[src/rtl/instr_loader.sv]
// Boot-time loader: turns a length-prefixed byte stream into 24-bit instruction-memory writes
// and releases the CPU once the image is in. Define LOADER_CHECKSUM_EN to add a trailing XOR checksum byte.
module instr_loader #(
    parameter int ADDR_W    = 24,
    parameter int BASE_ADDR = 10,
    parameter int ADDR_STEP = 3,
    parameter int MAX_WORDS = 1024
) (
    input  logic              Clock,
    input  logic              Reset_n,
    input  logic              Start,
    input  logic              ByteValid,
    input  logic [7:0]        ByteData,
    output logic              ByteReady,
    output logic              ImemWrite,
    output logic [ADDR_W-1:0] ImemAddr,
    output logic [23:0]       ImemData,
    output logic              Busy,
    output logic              CpuRun,
    output logic              Error,
    output logic [15:0]       WordsLoaded
);

    localparam logic [3:0] ST_IDLE   = 4'd0;
    localparam logic [3:0] ST_LEN_HI = 4'd1;
    localparam logic [3:0] ST_LEN_LO = 4'd2;
    localparam logic [3:0] ST_BYTE2  = 4'd3;
    localparam logic [3:0] ST_BYTE1  = 4'd4;
    localparam logic [3:0] ST_BYTE0  = 4'd5;
    localparam logic [3:0] ST_WRITE  = 4'd6;
    localparam logic [3:0] ST_DONE   = 4'd7;
    localparam logic [3:0] ST_ERR    = 4'd8;
`ifdef LOADER_CHECKSUM_EN
    localparam logic [3:0] ST_CHK    = 4'd9;
    localparam logic [3:0] ST_FINISH = ST_CHK;
`else
    localparam logic [3:0] ST_FINISH = ST_DONE;
`endif

    localparam logic [ADDR_W-1:0] BASE_A = ADDR_W'(BASE_ADDR);
    localparam logic [ADDR_W-1:0] STEP_A = ADDR_W'(ADDR_STEP);
    localparam logic [16:0]       MAX_W  = 17'(MAX_WORDS);

    logic [3:0]        state_q, state_d;
    logic [15:0]       len_q, len_d;
    logic [15:0]       cnt_q, cnt_d;
    logic [15:0]       word_q, word_d;
    logic [ADDR_W-1:0] waddr_q, waddr_d;
    logic [ADDR_W-1:0] imem_addr_q, imem_addr_d;
    logic [23:0]       imem_data_q, imem_data_d;
`ifdef LOADER_CHECKSUM_EN
    logic [7:0]        csum_q, csum_d;
`endif
    logic [15:0]       len_in;
    logic              xfer;

    always_comb begin
        ByteReady = 1'b0;
        case (state_q)
            ST_LEN_HI, ST_LEN_LO, ST_BYTE2, ST_BYTE1, ST_BYTE0: ByteReady = 1'b1;
`ifdef LOADER_CHECKSUM_EN
            ST_CHK: ByteReady = 1'b1;
`endif
            default: ByteReady = 1'b0;
        endcase
    end

    assign xfer   = ByteValid & ByteReady;
    assign len_in = {len_q[15:8], ByteData};

    always_comb begin
        state_d     = state_q;
        len_d       = len_q;
        cnt_d       = cnt_q;
        word_d      = word_q;
        waddr_d     = waddr_q;
        imem_addr_d = imem_addr_q;
        imem_data_d = imem_data_q;
`ifdef LOADER_CHECKSUM_EN
        csum_d      = csum_q;
`endif
        case (state_q)
            ST_IDLE: begin
                if (Start) begin
                    state_d = ST_LEN_HI;
                    cnt_d   = '0;
                    waddr_d = BASE_A;
`ifdef LOADER_CHECKSUM_EN
                    csum_d  = '0;
`endif
                end
            end
            ST_LEN_HI: begin
                if (xfer) begin
                    len_d[15:8] = ByteData;
                    state_d     = ST_LEN_LO;
                end
            end
            ST_LEN_LO: begin
                if (xfer) begin
                    len_d = len_in;
                    if (len_in == 16'd0)             state_d = ST_FINISH;
                    else if ({1'b0, len_in} > MAX_W) state_d = ST_ERR;
                    else                             state_d = ST_BYTE2;
                end
            end
            ST_BYTE2: begin
                if (xfer) begin
                    word_d[15:8] = ByteData;
`ifdef LOADER_CHECKSUM_EN
                    csum_d       = csum_q ^ ByteData;
`endif
                    state_d      = ST_BYTE1;
                end
            end
            ST_BYTE1: begin
                if (xfer) begin
                    word_d[7:0] = ByteData;
`ifdef LOADER_CHECKSUM_EN
                    csum_d      = csum_q ^ ByteData;
`endif
                    state_d     = ST_BYTE0;
                end
            end
            ST_BYTE0: begin
                // Address/data land in their output flops here so they are stable throughout WRITE.
                if (xfer) begin
                    imem_data_d = {word_q, ByteData};
                    imem_addr_d = waddr_q;
`ifdef LOADER_CHECKSUM_EN
                    csum_d      = csum_q ^ ByteData;
`endif
                    state_d     = ST_WRITE;
                end
            end
            ST_WRITE: begin
                cnt_d   = cnt_q + 16'd1;
                waddr_d = waddr_q + STEP_A;
                state_d = (cnt_q == len_q - 16'd1) ? ST_FINISH : ST_BYTE2;
            end
`ifdef LOADER_CHECKSUM_EN
            ST_CHK: begin
                if (xfer) state_d = (ByteData == csum_q) ? ST_DONE : ST_ERR;
            end
`endif
            ST_DONE, ST_ERR: state_d = state_q;
            default:         state_d = ST_IDLE;
        endcase
    end

    always_ff @(posedge Clock or negedge Reset_n) begin
        if (!Reset_n) begin
            state_q     <= ST_IDLE;
            len_q       <= '0;
            cnt_q       <= '0;
            word_q      <= '0;
            waddr_q     <= '0;
            imem_addr_q <= '0;
            imem_data_q <= '0;
`ifdef LOADER_CHECKSUM_EN
            csum_q      <= '0;
`endif
        end else begin
            state_q     <= state_d;
            len_q       <= len_d;
            cnt_q       <= cnt_d;
            word_q      <= word_d;
            waddr_q     <= waddr_d;
            imem_addr_q <= imem_addr_d;
            imem_data_q <= imem_data_d;
`ifdef LOADER_CHECKSUM_EN
            csum_q      <= csum_d;
`endif
        end
    end

    always_comb begin
        Busy = 1'b0;
        case (state_q)
            ST_LEN_HI, ST_LEN_LO, ST_BYTE2, ST_BYTE1, ST_BYTE0, ST_WRITE: Busy = 1'b1;
`ifdef LOADER_CHECKSUM_EN
            ST_CHK: Busy = 1'b1;
`endif
            default: Busy = 1'b0;
        endcase
    end

    assign ImemWrite   = (state_q == ST_WRITE);
    assign ImemAddr    = imem_addr_q;
    assign ImemData    = imem_data_q;
    assign CpuRun      = (state_q == ST_DONE);
    assign Error       = (state_q == ST_ERR);
    assign WordsLoaded = cnt_q;

endmodule
[config.mk]
export PLATFORM = ihp-sg13g2
export DESIGN_NAME = instr_loader
export DESIGN_NICKNAME = d
export VERILOG_FILES = /design/src/rtl/instr_loader.sv
export SDC_FILE = /design/constraint.sdc
export NUM_CORES = 1
export LEC_CHECK = 0
export BUFFER_PORTS_ARGS = -buffer_cell sg13g2_buf_2
export CORE_UTILIZATION = 45
export DETAILED_ROUTE_END_ITERATION = 10
export PLACE_DENSITY = 0.66
export SYNTH_ARGS = -nofsm -noshare
export SYNTH_HDL_FRONTEND = slang
export SYNTH_SLANG_ARGS = --single-unit
[constraint.sdc]
create_clock -name Clock -period 2 [get_ports Clock]
set_clock_uncertainty 0.15 [all_clocks]
set_input_delay 0.5 -clock Clock [delete_from_list [all_inputs] [get_ports Clock]]
set_output_delay 0.5 -clock Clock [all_outputs]
set_load 0.01 [all_outputs]
* Word level (Yosys, flattened, before mapping) *
Index checks and enable logic that the tools add are counted.

cells by class
  add/sub/neg operators = 3
  magnitude comparators = 1
  eq/ne operators = 15
  muxes and demuxes = 18
  bitwise logic cells = 3
  reductions and logical operators = 13

operator list
  cell                   number
  $pmux 24 s2            1
  $mux 4                 8
  $pmux 16 s2            1
  $pmux 4 s8             1
  $add 24x2->24 const B  1
  $mux 24                1
  $add 16x1->16 const B  1
  $eq 16x16->1           1
  $eq 4x3->1 const B     4
  $gt 16x11->1 const B   1
  $logic_not 16->1       1
  $mux 16                1
  $pmux 8 s2             1
  $sub 16x1->16 const B  1
  $ne 2x2->1 const B     6
  $reduce_and 2->1       5
  $eq 4x2->1 const B     2
  $mux 8                 1
  $reduce_and 7->1       1
  $reduce_or 6->1        1
  $reduce_or 5->1        1
  $eq 4x1->1 const B     1
  $eq 4x4->1 const B     1
  $logic_not 4->1        1
  other kinds (7)        9

storage, ports and cells
  register bits after elaboration = 124
  input bits = 12
  output and inout port bits = 69
  logic and storage cells = 62

* Longest topological paths before layout *
Gate-level depths: netlist (run 1).

  depth after elaboration = 6
  gate-level depth with buffers = 9
  gate-level depth less buffers = 6

* Worst setup path before layout (run 1) *
OpenSTA, ideal clock, no wires.

  kind = input -> register
  from = input ByteValid
  to = register imem_addr_q[0] (netlist: ImemAddr[0])
  setup time = 122 ps
  arrival = 1354 ps
  data required time = 1728 ps
  setup slack = 374 ps
  cell stages on the path = 6
  buffers on the path = 3
  path through = buf_1 > nand2_1 > nor3_1 > buf_2 > buf_2 > mux2_1

between the ends
  cells in the longest elaborated chain, start to end = 2

RTL lines
  what                        line  text
  from (decl)                 12    input logic ByteValid,
  $and 1x1->1                 68    assign xfer = ByteValid & ByteReady;
  $reduce_and 2->1 (no line)  n/a
  to (signal assigned)        169   imem_addr_q <= imem_addr_d;
  to (decl)                   49    logic [ADDR_W-1:0] imem_addr_q, imem_addr_d;

Every way passes these cells.
A chain may end at the register's enable or synchronous reset.

* Final worst setup path (run 1) *
  from = register state_q[2]
  to = output Busy

between the ends
  cells in the longest elaborated chain, start to end = 3
  elaborated cells on any way between the ends = 8
  those cells by class = 6 x eq/ne; 1 x mux; 1 x reduce/logical

RTL lines
  what                                line  text
  from (decl)                         44    logic [3:0] state_q, state_d;
  from (signal assigned)              164   state_q <= state_d;
  $eq 4x1->1 (tied with other cells)  179   case (state_q)
  $reduce_or 6->1 *                   179
  $mux 1 *                            179
  to (decl)                           18    output logic Busy,

Every way passes the cells marked *; elsewhere a longest branch is shown, timed or not.

==> results.md, run 1 <==
- Clock buffer depth: 3
- Period utilisation layout: 0.915
- WL/cell: 28.9 um
- Hold Buf Count CTS: 0
- Ports: 81
- Dpl cells: 609
- Status: finished, violations left
- Final TNS setup: 0 ps
- Seq cells post-synth: 124
- Worst setup margin: 170 ps
- Antenna fix cells: 0
- Root Driver: buf_8
- Via count: 4178
- Final GP Congestion: 0.513
- Max Cap Violations: 0
- Seq/Total Area, Yosys: 0.573
- PD cells: 768 nW/um2
- Clock transition at path regs: 20 ps
- Max-fanout violation count: 1
- Row Count: 40
- Pins Over Slew Limit: 0
- Final instance area: 12900 um2
- Post-layout util: 0.558
- Drt initial violations: 206
- CP peak stage delay: 230 ps
- Share of the synthesized area in the top cell type: 0.573
- Syn avg cell area: 20.5 um2
- Gate power share: 0.182
- Non-Filler Instances: 662
- Req. time, crit path: 1350 ps
- Drt drc: 0
- Critical path buffers and inverters: 2
- Most frequent cell after synthesis: dfrbpq_1
- Part of the power in registers: 0.488
- Main synth FF type: dfrbpq_1
- Max IR drop VDD: 0.0101 V
- Total track usage: 0.0727
- DRT Pass-1 Iters: 4
- Sw Share: 0.216
- Initial antenna violation count: 0
- Nets: 672
- P&R area growth vs syn: 21.8%
- Crit-path cells: buf_1 > nor3_1 > nor3_1 > buf_2
- Overflow after GRT: 0
- First-pass GRT wire length: 29.6 mm
- Place WS: 275 ps
- Ys Warns: 1
- Filler Cell Count: 1163
- Final Hold Vio Count: 0
- Synthesized area: 10600 um2
- Worst Path Arrival: 1180 ps
- Share of layout cells above drive strength 1: 0.218
- Initial core utilization: 0.458
- Slew headroom: 0.885
- Crit. End Element: output port
- Sw Pwr: 0.00214 W
- Violated checks: max-fanout violations
- DR vias/cell: 6.31
- RSZ-0062 raised after global routing: false
- Critical setup path kind: flip-flop to output port
- Worst Tran Pin Value: 288 ps
- IO Port Bufs: 80
- DR WL Metal3: 8.50 mm
- Die width: 189 um
- Synth top cells by count: dfrbpq_1, mux2_1, nand3_1, o21ai_1, nor2_1
- Count of different cell masters after synthesis: 32
- Skew-Pair Late Insertion Delay: 370 ps
- Post-DP HPWL: 14.1 mm
- Vias in the first global route: 4304
- Startpoint Class: flip-flop
- Fin crit period: 1830 ps
- Post-synth top area cell: dfrbpq_1
- Crit-path max FO: 8
- Die area: 35500 um2
- Clock sink count: 124
- Pint: 0.00779 W
- Leakage: 745 nW
- Die Y: 189 um
- CORE AREA: 23200 um2
- Final setup vio count: 0
- Placed cell area: 11400 um2
- Largest net degree at the start of global routing: 17
- Routed Wire Length: 19.1 mm
- Metal4 WL post-DR: 364 um
- Fmax: 546 MHz
- Post-Syn Instances: 517
- CTS-repair resized insts: 0
- HP Class: flip-flop to flip-flop
- CTS buffer count: 49
- TAP cells: 0
- Clock share of power: 0.331
- CP delay by family, top: simple AND/OR/NAND/NOR gates
- CTS tree: built
- H-Tree Level Count: 5
- Syn Nets: 529
- WL Metal2: 10.2 mm
- CP most frequent cell: nor3_1
- Critical path's slowest cell: nor3_1
- ANT nets after route: 0
- Area contributors post-synth: dfrbpq_1, mux2_1, nand3_1
- Setup Fix Bufs, Post-CTS: 0
## through the flow
stage	hold slack, ps	total power (W)
after global routing	166	0.0104
after global placement	142	0.00661
after CTS	153	0.0100
after floorplan	123	0.00601
final	148	0.00993
after detailed placement	147	0.00668
## metal layers
layer	vias to the layer above	share of wire	track usage
Metal1	2195	-	-
Metal2	1907	0.54	0.183
Metal3	76	0.45	0.115
Metal4	0	0.019	0
Metal5	-	0	0
## cells in the final DEF, fill, tap and decap left out, types with 6 or more instances in the layout
cell | synthesis | final
dfrbpq_1 | 124 | 124
mux2_1 | 92 | 92
buf_2 | 5 | 85
buf_1 | 26 | 42
buf_8 | 2 | 34
nand3_1 | 33 | 33
o21ai_1 | 33 | 33
nor2_1 | 29 | 29
nand2_1 | 28 | 27
inv_1 | 19 | 22
buf_16 | 0 | 16
nand4_1 | 15 | 15
nor3_1 | 14 | 14
xnor2_1 | 12 | 12
xor2_1 | 11 | 11
a21oi_1 | 11 | 11
and2_1 | 9 | 9
and3_1 | 6 | 6
nand2b_1 | 6 | 6
nor4_1 | 7 | 6
## logic make-up (layout without fill, tap and decap cells)
logic type / Yosys count / after routing / share of synthesized area
DFF: 124 / 124 / 0.573
and+or+nand+nor: 171 / 171 / 0.151
buffers and inverters: 55 / 200 / 0.0404
muxes: 92 / 92 / 0.157
AOI/OAI and AO/OA: 52 / 52 / 0.0465
xor gates and xnor gates: 23 / 23 / 0.0315
## final timing paths
kind / start / to / slack, ps / cells past startpoint
setup / recovery: state_q[2] / Busy / 170 / 4
hold / removal: waddr_q[1] / waddr_q[1] / 150 / 1
setup reg to reg: state_q[1] / waddr_q[16] / 220 / 6
hold reg to reg: waddr_q[1] / waddr_q[1] / 150 / 1
max in group asynchronous: Reset_n / ImemAddr[19] / 920 / 4
min in group asynchronous: Reset_n / word_q[9] / 250 / 1
## cell type report
class / instances / area, um2 / share of cell area
Multi-Input combinational cell: 338 / 4120 / 0.319
Inverter: 19 / 105 / 0.00814
Clock buffer: 49 / 1500 / 0.116
Timing Repair Buffer: 128 / 1100 / 0.0851
Sequential cell: 124 / 6070 / 0.470
Clock inverter: 4 / 21.8 / 0.00168
## sequential cells by signal, indices dropped and copies added (netlist names)
register / cells
state_q: 4
len_q: 16
waddr_q: 24
ImemData: 24
ImemAddr: 24
word_q: 16
WordsLoaded: 16
## power by group through the flow
| stage | Clock (W) | Combinational (W) | Sequential, W |
|---|---|---|---|
| after floorplan | 0 | 0.00123 | 0.00478 |
| after global placement | 0 | 0.00177 | 0.00484 |
| after detailed placement | 0 | 0.00181 | 0.00487 |
| after CTS | 0.00333 | 0.00181 | 0.00485 |
| after global routing | 0.00345 | 0.00198 | 0.00493 |
| final | 0.00328 | 0.00180 | 0.00484 |
Power figures use the tool's default switching activity.
==> run 2, diff against run 1 <==
--- a/config.mk
+++ b/config.mk
@@ -5,10 +5,11 @@
 export SDC_FILE = /design/constraint.sdc
 export NUM_CORES = 1
 export LEC_CHECK = 0
-export BUFFER_PORTS_ARGS = -buffer_cell sg13g2_buf_2
+export BUFFER_PORTS_ARGS = -buffer_cell sg13g2_buf_4
 export CORE_UTILIZATION = 45
 export DETAILED_ROUTE_END_ITERATION = 10
 export PLACE_DENSITY = 0.66
+export SKIP_CTS_REPAIR_TIMING = 1
 export SYNTH_ARGS = -nofsm -noshare
 export SYNTH_HDL_FRONTEND = slang
 export SYNTH_SLANG_ARGS = --single-unit
==> run 2 against run 1 <==
  * The flow still finishes with violations (max-fanout violations)
  * Setup slack lost 90 ps
  * Clock-buffer cell count unchanged
  * Critical path depth is the same
  * Combinational power grew 9%
  * Critical path type unchanged
  * Largest cell class unchanged
==> results.md, run 2 (synthesis results as in run 1) <==
- R2r endpoint: waddr_q[16]
- R2R Path Start: state_q[1]
- CP peak stage delay: 230 ps
- HP Class: flip-flop to flip-flop
- Largest net degree at the start of global routing: 17
- CTS tree: built
- Commonest cells after routing, fill and taps aside: dfrbpq_1, mux2_1, buf_4, buf_1
- Clock sink count: 124
- Nets: 671
- Via count: 4140
- Hold depth: 1
- Die area: 35500 um2
- Final Hold Vio Count: 0
- ANT nets after route: 0
- Total track usage: 0.0746
- Req. time, crit path: 1350 ps
- Max Cap Violations: 0
- Post-DP HPWL: 14.3 mm
- CTS buffer count: 49
- Final setup vio count: 0
- Clock transition at path regs: 20 ps
- Critical setup path kind: flip-flop to output port
- WL/cell: 29.0 um
- Final TNS setup: 0 ps
- Reg2Reg Setup Slack: 230 ps
- Overflow after GRT: 0
- Leakage: 730 nW
- WHS Endpoint: waddr_q[20]
- CORE AREA: 23200 um2
- Final GP Congestion: 0.524
- Commonest non-fill, non-tap cell in the layout: dfrbpq_1
- Violated checks: max-fanout violations
- Worst Path Arrival: 1270 ps
- PD cells: 759 nW/um2
- Crit. End Element: output port
- IO Port Bufs: 80
- Hold Crit Start: waddr_q[20]
- Critical path's slowest cell: dfrbpq_1
- Max IR drop VDD: 0.00991 V
- RSZ-0062 raised after global routing: false
- Skew-Pair Late Insertion Delay: 370 ps
- Max-fanout violation count: 1
- Period utilisation layout: 0.960
- Clock buffer depth: 3
- Ports: 81
- H-Tree Level Count: 5
- Drt drc: 0
- TAP cells: 0
- Worst Tran Pin Value: 295 ps
- Die Y: 189 um
- Share of layout cells above drive strength 1: 0.209
- Fmax: 521 MHz
- Startpoint Class: flip-flop
- Row Count: 40
- Initial core utilization: 0.458
- Antenna fix cells: 0
- First-pass GRT wire length: 30.7 mm
- Vias in the first global route: 4478
- DRT Pass-1 Iters: 4
- Drt initial violations: 185
- Pins Over Slew Limit: 0
- Slew headroom: 0.882
- DR vias/cell: 6.26
- Crit-path cells: buf_1 > inv_1 > nor3_1 > buf_4
- Root Driver: buf_8
- Routed Wire Length: 19.2 mm
- Fin crit period: 1920 ps
- Crit-path max FO: 7
- Status: finished, violations left
- P&R area growth vs syn: 25.6%
- Die width: 189 um
- Initial antenna violation count: 0
- Worst r2r path cells: 6
- Power Total: 0.0101 W
run 2: cell count changes in the layout (fill, tap and decap cells not counted), sizes merged:
cell and change:
buf -1
run 2: worst max-delay path: cells and delay by family (launching register included):
family | cells | cell delay (ps)
buffers and inverters | 3 | 460
flip-flops | 1 | 230
AND/OR/NAND/NOR | 1 | 210
run 2: metrics by stage:
stage	setup WS [ps]	cells	hold WS, ps	instance area, um2	util
floorplan	374	517	123	10600	-
global placement	308	608	150	11800	0.509
detailed placement	243	608	158	11800	0.509
CTS	1.15	661	166	13300	0.575
global route	8.14	661	160	13300	0.575
finish	80.3	661	160	13300	0.575
run 2: power breakdown:
part | total (W) | internal, W | switching, W
clock network | 0.00328 | 0.00237 | 0.000909
registers | 0.00486 | 0.00444 | 0.000417
logic | 0.00196 | 0.00114 | 0.000825
total | 0.0101 | 0.00795 | 0.00215
run 2: cell type report:
class	count	area, um2
Fill cell	1149	9840
Timing Repair Buffer	127	1500
Inverter	19	105
Clock inverter	4	21.8
Clock buffer	49	1500
Multi-Input combinational cell	338	4110
Sequential cell	124	6070
run 2: routing by layer:
| metal | up-vias | global-route usage | routed length, um |
|---|---|---|---|
| Metal1 | 2214 | - | - |
| Metal2 | 1864 | 0.186 | 10300 |
| Metal3 | 62 | 0.119 | 8510 |
| Metal4 | 0 | 0.00113 | 303 |
| Metal5 | - | 0 | 0 |
run 2: worst max path at each step:
stage	start	end	slack, ps	cells past startpoint
floorplan	ByteValid	ImemAddr[0]	370	6
global placement	state_q[2]	WordsLoaded[14]	310	7
detailed placement	state_q[2]	WordsLoaded[14]	240	7
CTS	state_q[1]	ImemWrite	1	4
global route	state_q[1]	CpuRun	8	4
finish	state_q[1]	CpuRun	80	4
==> run 3, diff against run 2 <==
--- a/config.mk
+++ b/config.mk
@@ -8,7 +8,7 @@
 export BUFFER_PORTS_ARGS = -buffer_cell sg13g2_buf_4
 export CORE_UTILIZATION = 45
 export DETAILED_ROUTE_END_ITERATION = 10
-export PLACE_DENSITY = 0.66
+export PLACE_DENSITY = 0.71
 export SKIP_CTS_REPAIR_TIMING = 1
 export SYNTH_ARGS = -nofsm -noshare
 export SYNTH_HDL_FRONTEND = slang
==> run 3 against run 2 <==
  * The run still ends with max-fanout violations unresolved
  * Via count grew 1.2%
  * Die area is the same
  * Critical path depth is the same
  * Register-to-register slack lost 20 ps
==> results.md, run 3 (synthesis results as in run 1) <==
- Status: finished, violations left
- Violated checks: max-fanout violations
- Slew headroom: 0.883
- Clock sink count: 124
- Routed Wire Length: 19.2 mm
- Clock buffer depth: 3
- Commonest non-fill, non-tap cell in the layout: dfrbpq_1
- CORE AREA: 23200 um2
- Non-Filler Instances: 663
- PD cells: 759 nW/um2
- Period utilisation layout: 0.946
- Worst Path Arrival: 1240 ps
- Final GP Congestion: 0.535
- Req. time, crit path: 1350 ps
- Pins Over Slew Limit: 0
- WL/cell: 28.9 um
- RSZ-0062 raised after global routing: false
- Crit. End Element: output port
- Worst Tran Pin Value: 294 ps
- Antenna fix cells: 0
- Critical path's slowest cell: dfrbpq_1
- DRT Pass-1 Iters: 4
- Post-DP HPWL: 14.3 mm
- Nets: 673
- Initial antenna violation count: 0
- Drt drc: 0
- Fmax: 529 MHz
- Clock transition at path regs: 20 ps
- Vias in the first global route: 4334
- IO Port Bufs: 80
- H-Tree Level Count: 5
- Crit-path cells: buf_1 > inv_1 > nor3_2 > buf_4
- Die Y: 189 um
- Initial core utilization: 0.458
- Fin crit period: 1890 ps
- P&R area growth vs syn: 25.8%
- First-pass GRT wire length: 30.2 mm
- Startpoint Class: flip-flop
- R2R Path Start: state_q[1]
- Drt initial violations: 275
- Overflow after GRT: 0
- Max IR drop VDD: 0.0104 V
- Part of the power in registers: 0.480
- Hold depth: 1
- Hold Crit Start: waddr_q[1]
- Clock share of power: 0.325
- Pint: 0.00795 W
- Die width: 189 um
- CP peak stage delay: 250 ps
- DR vias/cell: 6.32
- Sw Pwr: 0.00217 W
- Ports: 81
- Worst hold slack: 155 ps
- HP Class: flip-flop to flip-flop
- Via count: 4191
- Share of layout cells above drive strength 1: 0.210
- Die area: 35500 um2
- Largest net degree at the start of global routing: 17
- CTS buffer count: 49
- CTS tree: built
- Max Cap Violations: 0
- Reg2Reg Setup Slack: 210 ps
- Skew-Pair Late Insertion Delay: 360 ps
- Leakage: 732 nW
- Root Driver: buf_8
- TAP cells: 0
- Total track usage: 0.0742
- Final TNS setup: 0 ps
- Max-fanout violation count: 1
- Final setup vio count: 0
- Crit-path max FO: 8
- Final Hold Vio Count: 0
- Commonest cells after routing, fill and taps aside: dfrbpq_1, mux2_1, buf_4, buf_1
- ANT nets after route: 0
- Worst r2r path cells: 6
- Dpl cells: 610
- Critical Path Source: state_q[1]
- Critical setup path kind: flip-flop to output port
- Gate power share: 0.195
- Sw Share: 0.214
- Row Count: 40
==> run 3: worst max-delay path, delay by kind of cell, from the launching register on <==
kind / cells / cell delay (ps)
buffers and inverters: 3 / 460
flip-flops: 1 / 250
AND/OR/NAND/NOR: 1 / 170
==> run 3: metrics by stage <==
step	utilization	instance area [um2]	power, W	worst slack (ps)
finish	0.576	13300	0.0101	109
global route	0.576	13300	0.0106	6.01
CTS	0.576	13300	0.0102	45.3
detailed placement	0.510	11800	0.00686	217
global placement	0.510	11800	0.00678	232
floorplan	-	10600	0.00601	374
==> run 3: cell type report <==
type                            instances  area, um2
Sequential cell                       124       6070
Inverter                               19        103
Timing Repair Buffer                  129       1520
Clock inverter                          4       21.8
Clock buffer                           49       1500
Fill cell                            1122       9810
Multi-Input combinational cell        338       4120
==> run 3: path summary, 6_finish.rpt <==
path                                     to
worst max-delay path                 CpuRun
worst min-delay path             waddr_q[1]
worst max register to register  waddr_q[16]
worst min register to register   waddr_q[1]
max in group asynchronous       waddr_q[12]
min in group asynchronous       ImemAddr[1]
==> run 3: power by group through the flow <==
stage          clock, W  combinational (W)  sequential, W
2_1_floorplan         0            0.00123        0.00478
3_3_place_gp          0            0.00192        0.00486
3_5_place_dp          0            0.00198        0.00488
4_1_cts         0.00333            0.00198        0.00487
5_1_grt         0.00346            0.00215        0.00495
6_report        0.00329            0.00197        0.00486
==> run 3: metal layers <==
metal   track usage  vias to the layer above  wire length (um)
Metal1            -                     2209                 -
Metal3        0.113                       86              8350
Metal4     0.000502                        0               459
Metal5            0                        -                 0
Metal2        0.192                     1896             10400
